[src/rtl/mc_control_fsm.sv]
// ---------------------------------------------------------------------------
// mc_control_fsm
// Main control state machine for the multicycle MIPS datapath. Sequences
// fetch / decode / execute / memory / writeback and drives every datapath
// enable and mux select. Outputs are Moore (registered alongside the state),
// except the fetch and memory-access enables, which are qualified by
// mem_ready so an access completes in the cycle memory reports ready.
//
// Ports:
//   clk        system clock, rising edge
//   rst_n      asynchronous active-low reset
//   opcode     instruction register bits [31:26]
//   mem_ready  memory completes the current access this cycle
//   IRWrite    load instruction register
//   PCWrite    unconditional PC write
//   Branch     conditional PC write (datapath ANDs with zero)
//   MemWrite   memory write strobe
//   MemRead    memory read request
//   RegWrite   register file write
//   IorD       0 = PC address, 1 = ALUOut address
//   MemtoReg   0 = ALUOut, 1 = MDR
//   RegDst     0 = rt, 1 = rd
//   ALUSrcA    0 = PC, 1 = A
//   ALUSrcB    00 = B, 01 = 4, 10 = signext imm, 11 = signext imm << 2
//   ALUOp      00 = add, 01 = sub, 10 = funct-decoded
//   PCSrc      00 = ALU result, 01 = ALUOut, 10 = jump target
//   illegal_op one-cycle pulse, unknown opcode seen in DECODE
//   state_dbg  current state encoding
//
// state  | meaning
// -------+-----------------------------------------------------------
// FETCH  | read instruction at PC, PC += 4 when memory is ready
// DECODE | read registers, precompute branch target, dispatch on opcode
// MEMADR | compute load/store effective address
// MEMRD  | load: read data memory, wait for mem_ready
// MEMWB  | load: write MDR into rt
// MEMWR  | store: write data memory, strobe on mem_ready
// EXEC   | R-type: ALU operation on A, B
// ALUWB  | R-type: write ALUOut into rd
// BRANCH | beq: compare A, B and conditionally load branch target
// ADDIEX | addi: A + signext imm
// ADDIWB | addi: write ALUOut into rt
// JUMP   | j: load jump target into PC
// ---------------------------------------------------------------------------
module mc_control_fsm #(
    parameter logic [5:0] OP_RTYPE = 6'b000000,
    parameter logic [5:0] OP_LW    = 6'b100011,
    parameter logic [5:0] OP_SW    = 6'b101011,
    parameter logic [5:0] OP_BEQ   = 6'b000100,
    parameter logic [5:0] OP_ADDI  = 6'b001000,
    parameter logic [5:0] OP_J     = 6'b000010
) (
    input  logic       clk,
    input  logic       rst_n,
    input  logic [5:0] opcode,
    input  logic       mem_ready,
    output logic       IRWrite,
    output logic       PCWrite,
    output logic       Branch,
    output logic       MemWrite,
    output logic       MemRead,
    output logic       RegWrite,
    output logic       IorD,
    output logic       MemtoReg,
    output logic       RegDst,
    output logic       ALUSrcA,
    output logic [1:0] ALUSrcB,
    output logic [1:0] ALUOp,
    output logic [1:0] PCSrc,
    output logic       illegal_op,
    output logic [3:0] state_dbg
);

    typedef enum logic [3:0] {
        S_FETCH  = 4'd0,
        S_DECODE = 4'd1,
        S_MEMADR = 4'd2,
        S_MEMRD  = 4'd3,
        S_MEMWB  = 4'd4,
        S_MEMWR  = 4'd5,
        S_EXEC   = 4'd6,
        S_ALUWB  = 4'd7,
        S_BRANCH = 4'd8,
        S_ADDIEX = 4'd9,
        S_ADDIWB = 4'd10,
        S_JUMP   = 4'd11
    } state_t;

    // Per-state control word. fetch and mem_write are qualified by
    // mem_ready at the output; the rest drive the datapath directly.
    typedef struct packed {
        logic       fetch;
        logic       pc_jump;
        logic       branch;
        logic       mem_write;
        logic       mem_read;
        logic       reg_write;
        logic       iord;
        logic       memtoreg;
        logic       regdst;
        logic       alusrca;
        logic [1:0] alusrcb;
        logic [1:0] aluop;
        logic [1:0] pcsrc;
    } ctrl_t;

    state_t state;
    state_t next_state;
    ctrl_t  ctrl_q;

    logic op_rtype;
    logic op_lw;
    logic op_sw;
    logic op_beq;
    logic op_addi;
    logic op_j;
    logic op_legal;

    function automatic ctrl_t decode_ctrl(input state_t s);
        ctrl_t c;
        c = '0;
        case (s)
            S_FETCH: begin
                c.fetch    = 1'b1;
                c.mem_read = 1'b1;
                c.alusrcb  = 2'b01;
            end
            S_DECODE: begin
                c.alusrcb = 2'b11;
            end
            S_MEMADR: begin
                c.alusrca = 1'b1;
                c.alusrcb = 2'b10;
            end
            S_MEMRD: begin
                c.mem_read = 1'b1;
                c.iord     = 1'b1;
            end
            S_MEMWB: begin
                c.reg_write = 1'b1;
                c.memtoreg  = 1'b1;
            end
            S_MEMWR: begin
                c.mem_write = 1'b1;
                c.iord      = 1'b1;
            end
            S_EXEC: begin
                c.alusrca = 1'b1;
                c.aluop   = 2'b10;
            end
            S_ALUWB: begin
                c.reg_write = 1'b1;
                c.regdst    = 1'b1;
            end
            S_BRANCH: begin
                c.alusrca = 1'b1;
                c.aluop   = 2'b01;
                c.pcsrc   = 2'b01;
                c.branch  = 1'b1;
            end
            S_ADDIEX: begin
                c.alusrca = 1'b1;
                c.alusrcb = 2'b10;
            end
            S_ADDIWB: begin
                c.reg_write = 1'b1;
            end
            S_JUMP: begin
                c.pc_jump = 1'b1;
                c.pcsrc   = 2'b10;
            end
            default: c = '0;
        endcase
        return c;
    endfunction

    always_comb begin
        op_rtype = (opcode == OP_RTYPE);
        op_lw    = (opcode == OP_LW);
        op_sw    = (opcode == OP_SW);
        op_beq   = (opcode == OP_BEQ);
        op_addi  = (opcode == OP_ADDI);
        op_j     = (opcode == OP_J);
        op_legal = op_rtype | op_lw | op_sw | op_beq | op_addi | op_j;
    end

    always_comb begin
        next_state = state;
        case (state)
            S_FETCH:  if (mem_ready) next_state = S_DECODE;
            S_DECODE: begin
                if (op_lw || op_sw)  next_state = S_MEMADR;
                else if (op_rtype)   next_state = S_EXEC;
                else if (op_beq)     next_state = S_BRANCH;
                else if (op_addi)    next_state = S_ADDIEX;
                else if (op_j)       next_state = S_JUMP;
                else                 next_state = S_FETCH;
            end
            S_MEMADR: next_state = op_sw ? S_MEMWR : S_MEMRD;
            S_MEMRD:  if (mem_ready) next_state = S_MEMWB;
            S_MEMWB:  next_state = S_FETCH;
            S_MEMWR:  if (mem_ready) next_state = S_FETCH;
            S_EXEC:   next_state = S_ALUWB;
            S_ALUWB:  next_state = S_FETCH;
            S_BRANCH: next_state = S_FETCH;
            S_ADDIEX: next_state = S_ADDIWB;
            S_ADDIWB: next_state = S_FETCH;
            S_JUMP:   next_state = S_FETCH;
            default:  next_state = S_FETCH;
        endcase
    end

    // The control word is registered from next_state so it lines up with
    // the state register; reset loads the FETCH selects.
    always_ff @(posedge clk or negedge rst_n) begin
        if (!rst_n) begin
            state  <= S_FETCH;
            ctrl_q <= decode_ctrl(S_FETCH);
        end else begin
            state  <= next_state;
            ctrl_q <= decode_ctrl(next_state);
        end
    end

    // Enables are forced low while rst_n is held: state sits in FETCH during
    // reset, and without the gate IRWrite/PCWrite would follow mem_ready.
    assign IRWrite    = rst_n & ctrl_q.fetch & mem_ready;
    assign PCWrite    = rst_n & ((ctrl_q.fetch & mem_ready) | ctrl_q.pc_jump);
    assign Branch     = rst_n & ctrl_q.branch;
    assign MemWrite   = rst_n & ctrl_q.mem_write & mem_ready;
    assign MemRead    = rst_n & ctrl_q.mem_read;
    assign RegWrite   = rst_n & ctrl_q.reg_write;
    assign IorD       = ctrl_q.iord;
    assign MemtoReg   = ctrl_q.memtoreg;
    assign RegDst     = ctrl_q.regdst;
    assign ALUSrcA    = ctrl_q.alusrca;
    assign ALUSrcB    = ctrl_q.alusrcb;
    assign ALUOp      = ctrl_q.aluop;
    assign PCSrc      = ctrl_q.pcsrc;
    assign illegal_op = rst_n & (state == S_DECODE) & ~op_legal;
    assign state_dbg  = state;

endmodule

[config.mk]
export PLATFORM = asap7
export DESIGN_NAME = mc_control_fsm
export DESIGN_NICKNAME = d
export VERILOG_FILES = /design/src/rtl/mc_control_fsm.sv
export SDC_FILE = /design/constraint.sdc
export NUM_CORES = 1
export LEC_CHECK = 0
export BUFFER_PORTS_ARGS = -buffer_cell BUFx2_ASAP7_75t_R
export CAP_MARGIN = 10
export CELL_PAD_IN_SITES_DETAIL_PLACEMENT = 1
export CELL_PAD_IN_SITES_GLOBAL_PLACEMENT = 2
export CORE_ASPECT_RATIO = 0.6
export CORE_UTILIZATION = 31
export CORNER = TC
export DETAILED_ROUTE_END_ITERATION = 7
export GPL_ROUTABILITY_DRIVEN = 1
export MAX_ROUTING_LAYER = M5
export PLACE_DENSITY_LB_ADDON = 0.1
export SLEW_MARGIN = 25
export SYNTH_ARGS = -nofsm -noshare
export SYNTH_HDL_FRONTEND = slang
export SYNTH_SLANG_ARGS = --single-unit
[constraint.sdc]
# times in ps, capacitances in fF
create_clock -name clk -period 270 [get_ports clk]
set_input_delay 40.5 -clock clk [delete_from_list [all_inputs] [get_ports clk]]
set_output_delay 40.5 -clock clk [all_outputs]
set_load 1 [all_outputs]
==> results of run 1 <==
worst reg2reg max path, stage delays in order, from the launching register on:
cell and delay (ps):
DFFASRHQNx1 65, BUFx6f 24, BUFx6f 21, NOR2x2 11
AND4x1 32, AO21x2 24, NOR3x2 23, INVx4 11
AND3x1 27, AO221x2 29
per-stage QoR:
step	cell area [sq um]	total power, W	instances	hold WS [ps]	TNS, ps
floorplan	17.4	0.000247	138	13.8	-4.31
global placement	21.3	0.000299	214	46.9	-7.19
detailed placement	21.3	0.000300	214	46.8	-6.76
CTS	22.4	0.000375	225	6.49	-41.7
global route	22.6	0.000393	226	6.12	-98.6
finish	22.6	0.000378	226	7.06	-40.3
worst max-delay path by stage:
stage	cells past startpoint	slack [ps]	endpoint	start
global placement	8	-5	ALUSrcB[1]	state_dbg[0]
finish	6	-11	illegal_op	state_dbg[0]
floorplan	7	-4	ALUSrcB[1]	state_dbg[2]
global route	9	-20	ALUSrcB[1]	state_dbg[0]
detailed placement	8	-6	ALUSrcB[1]	state_dbg[3]
CTS	6	-12	illegal_op	state_dbg[0]
timing repair:
item / in CTS / in global routing
resized for setup: 2 / 1
setup buffers: 6 / 1
endpoints found under the hold margin: 6 / 0
pin swaps: 4 / 1
setup endpoints to repair: 3 / 8
hold buffers: 1 / 0
area by class of cell:
type,instances,share of cell area (%)
multi-input cells,66,32.8
inverters,24,6.20
clock buffers,4,1.87
tie cells,17,3.29
repair buffers,58,22.1
well taps,40,5.16
flip-flops and latches,17,28.5
routing by layer:
| metal | global-route usage [%] | share of wire [%] | up-vias |
|---|---|---|---|
| M7 | - | 0 | - |
| M6 | - | 0 | 0 |
| M5 | 1.33 | 3.4 | 0 |
| M4 | 2.24 | 8.6 | 19 |
| M3 | 10.4 | 43 | 75 |
| M2 | 13.9 | 45 | 707 |
| M1 | - | - | 500 |
power breakdown:
part	switching, W	internal, W	total [W]
Clock	0.0000238	0.0000269	0.0000508
Sequential	0.00000649	0.0000830	0.0000895
Combinational	0.000109	0.000128	0.000237
Yosys cell counts (all sizes together):
cell	n	area [sq um]
AOI211	1	0.175
AND2	7	0.729
NAND2	6	0.583
BUF	14	1.47
NOR3	2	0.452
OA21	2	0.204
AOI21	1	0.117
AND3	8	0.831
NAND3	1	0.160
OR4	1	0.102
DFFASRHQN	17	6.44
INV	24	1.39
XNOR2	2	0.335
AO221	1	0.160
AO21	10	0.904
NOR2	3	0.262
OR5	1	0.117
TIEHI	1	0.0437
AO31	1	0.233
OR3	8	0.714
AND5	1	0.117
OA33	1	0.146
OR2	2	0.262
AND4	7	0.744
cell families after synthesis:
family,after synthesis
AOI/OAI and AO/OA,17
xor gates and xnor gates,2
buffers and inverters,38
DFF,17
other,1
and+or+nand+nor,47
sequential cells by signal (all words and copies together), names as in the netlist:
name,count
RegDst,1
IorD,1
ALUOp,2
ALUSrcA,1
MemtoReg,1
state_dbg,4
ctrl_q,5
ALUSrcB,2
==> qor.txt, run 1 <==
vias - 1301
Post-DP HPWL - 307 um
Die Ht - 7.68 um
failing checks - negative setup slack
WL/cell - 1.70 um
buffers and inverters on the worst path - 4
IR Drop Worst-Case VDD - 4.89 mV
DRC - 0
Rows - 20
Setup WS post-layout - -10.7 ps
maximum fanout along the worst path - 2
synthesis-stage register bit count - 17
required time of the critical path - 230 ps
cell family with the largest share of critical-path delay - buffers and inverters
PwrDens - 16700 mW/mm^2
adder-cell area share of the yosys netlist - 0%
Worst Reg-to-Reg Cells - 9
worst hold path type - in2async
CP Capture Type - output port
Worst-path clk slew - 31 ps
Die X - 11.5 um
crit share post-route - 104%
DR WL M4 - 33 um
FMAX - 3560 MHz
area grow syn2layout - 35.3%
CP startpoint kind - register
maxcap violations - 0
worst r2r dst - ALUSrcB[1]
CTS tree - done
Leak - 20.5 nW
first-pass GRT wire length - 640 um
Antenna Diode Count - 0
clk_skew - 3.46 ps
most frequent cells in the layout - BUFx2 (32), BUFx3 (23), DFFASRHQNx1 (17), TIEHIx1 (17), INVx1 (17)
Congestion Overflow GR - 0
Worst-Margin Slew - 60.4 ps
synthesized area per cell - 0.137 sq um
CP max-delay cell - DFFASRHQNx1
Reg area - 6.44 sq um
CTS Root Cell - BUFx2
DRT antenna net count - 0
DR iter-0 viols - 17
combined area of the multi-input logic cells - 7.41 sq um
M2 wire length - 172 um
largest net degree at the start of global routing - 15
number of global-route vias before repair - 1258
outcome - complete, but fails checks
Reg2Reg Setup Slack - -10 ps
ratio of cells with drive above 1 in the final layout - 50.5%
final setup vio count - 8
vias per std cell - 5.76
Clock Path Buffers - 2
Num CTS Buffers - 3
Layout Nets - 196
commonest non-fill, non-tap cell in the layout - BUFx2
TritonRoute pass-1 iters - 2
Fillers - 351
clk sinks - 17
CP peak stage delay - 65 ps
Cells after Synth - 122
XOR/XNOR share of the synthesized area - 2.01%
Crit Path Category - reg2out
post-synthesis sequential area ratio - 38.6%
I/O Buffers - 29
final core occ - 44.5%
yosys warns - 1
H-tree depth - 1
r2r startpoint - state_dbg[0]
crit path time final - 281 ps
largest family of logic cells by synthesized area - simple AND/OR/NAND/NOR gates
post-synthesis cell type count - 42
Worst EP arrival - 240 ps
Clk Latency, worst-skew pair - 45 ps
initial core utilization - 32.9%
full die area - 88.2 sq um
max-slew violation count - 0
post-place setup slack - -5.60 ps
Worst slew margin - 81.1%
worst path cell trace - BUFx6f, INVx4, AND4x1, BUFx3, AND3x1, BUFx3
Core Region - 50.7 sq um
most used cell, CP - BUFx3
compound-gate portion of the synthesized area - 11.6%
simple-gate share of the synthesized area - 30.4%
M3 WL - 165 um
RSZ-0062 raised after global routing - true
final hold vios - 0
gp weighted congestion - 0.562
Post-Route WL - 384 um
gr usage total - 7.44%
I/O pins - 30
Post-Syn Area - 16.7 sq um
Note: power is estimated with default switching activity, not from simulation.
==> run 2, diff against run 1 <==
clock period = 250 ps   (was 270 ps; I/O delays follow)
==> run 2 against run 1 <==
Compared with the run above: the run still ends with negative setup slack unresolved; largest cell class unchanged; via count grew 1.3%; critical path depth grew 2; largest power group unchanged; clock skew grew 0.24 ps; wire length grew 0.78%.
==> qor.txt, run 2 (synthesized netlist as in run 1, its figures left out) <==
I/O pins - 30
Fillers - 346
Tot Pwr - 0.000413 W
Core Region - 50.7 sq um
final hold vios - 0
Post-DP HPWL - 313 um
vias per std cell - 5.56
number of global-route vias before repair - 1303
CTS tree - done
worst r2r dst - ALUSrcB[1]
worst hold path type - in2async
CP Capture Type - register
failing checks - negative setup slack
first-pass GRT wire length - 636 um
Clk Latency, worst-skew pair - 45 ps
Worst EP arrival - 306 ps
initial core utilization - 32.9%
most frequent cells in the layout - BUFx2 (31), BUFx3 (31), DFFASRHQNx1 (17), TIEHIx1 (17), INVx1 (17)
Clock Path Buffers - 2
gr usage total - 7.38%
DRT antenna net count - 0
TritonRoute pass-1 iters - 4
clk sinks - 17
I/O Buffers - 29
area grow syn2layout - 42.3%
CTS Root Cell - BUFx2
Antenna Diode Count - 0
DRC - 0
full die area - 88.2 sq um
Die X - 11.5 um
required time of the critical path - 278 ps
final core occ - 46.8%
CP startpoint kind - register
Setup WS post-layout - -27.5 ps
clk_skew - 3.71 ps
ratio of cells with drive above 1 in the final layout - 52.8%
Worst Reg-to-Reg Cells - 8
max-slew violation count - 0
Post-Route WL - 387 um
r2r startpoint - state_dbg[3]
post-place setup slack - -25.3 ps
WHS - 1.71 ps
RSZ-0062 raised after global routing - true
H-tree depth - 1
final setup vio count - 11
Rows - 20
gp weighted congestion - 0.558
FMAX - 3600 MHz
largest net degree at the start of global routing - 12
crit share post-route - 111%
Reg2Reg Setup Slack - -27 ps
crit path time final - 277 ps
IR Drop Worst-Case VDD - 6.76 mV
Worst-path clk slew - 30 ps
Die Ht - 7.68 um
outcome - complete, but fails checks
Layout Nets - 207
WL/cell - 1.63 um
Top reg by flops - ctrl_q
DR iter-0 viols - 24
maxcap violations - 0
Leak - 23.5 nW
Worst-Margin Slew - 46.5 ps
maximum fanout along the worst path - 5
final setup TNS - -185 ps
Largest register FFs - 5
Congestion Overflow GR - 0
PwrDens - 17400 mW/mm^2
Worst slew margin - 85.5%
vias - 1318
Num CTS Buffers - 3
Crit Path Category - reg2reg
==> run 2: cell types whose count changed in the layout (fill, tap and decap cells not counted) <==
cell    delta
BUFx3      +8
BUFx6f     +4
INVx3      +3
INVx2      -2
BUFx2      -1
INVx4      -1
NOR2x1     +1
NOR2x2     -1
==> run 2: worst max-delay path by stage <==
stage,start,to,cells after the start
global route,state_dbg[2],ALUSrcB[1],8
CTS,state_dbg[2],ALUSrcB[1],8
detailed placement,state_dbg[3],ALUSrcB[1],8
floorplan,state_dbg[2],ALUSrcB[1],7
global placement,state_dbg[3],ALUSrcB[1],8
finish,state_dbg[3],ALUSrcB[1],8
==> run 2: critical path: stages (launching register included) <==
cell	delay, ps
DFFASRHQNx1	77
BUFx6f	29
INVx3	8
AND4x1	34
OR2x6	27
NOR3x2	21
INVx4	11
AND3x1	26
AO221x2	28
==> run 2: layer usage <==
metal	vias up	wire, um	GRT usage (%)
M2	710	178	14.2
M5	0	13	1.28
M3	68	167	10.1
M1	521	-	-
M4	19	28	2.20
M7	-	0	-
M6	0	0	-
==> run 2: where the power goes <==
part	switching (W)	total, W	internal (W)
Combinational	0.000116	0.000261	0.000144
Clock	0.0000256	0.0000547	0.0000291
Sequential	0.00000743	0.0000971	0.0000897
Total	0.000149	0.000413	0.000263
==> run 2: repair_timing <==
action | CTS | global route
pin swaps | 10 | 5
hold buffers | 1 | 0
endpoints found under the hold margin | 3 | 0
gates resized for setup | 9 | 3
gates cloned | 0 | 0
setup buffers | 8 | 3
endpoints found under the setup margin | 10 | 12
==> run 2: final cells by class <==
| class | count | area (sq um) | area share (%) |
|---|---|---|---|
| well taps | 40 | 1.17 | 4.91 |
| multi-input cells | 66 | 7.35 | 30.9 |
| flip-flops and latches | 17 | 6.44 | 27.1 |
| inverters | 24 | 1.41 | 5.95 |
| repair buffers | 69 | 6.21 | 26.2 |
| tie cells | 17 | 0.744 | 3.13 |
| clock buffers | 4 | 0.423 | 1.78 |
==> run 2: stage by stage <==
stage               cells  instance area [sq um]
floorplan             138                   17.4
global placement      222                   22.0
detailed placement    222                   22.0
CTS                   235                   23.4
global route          237                   23.8
finish                237                   23.8
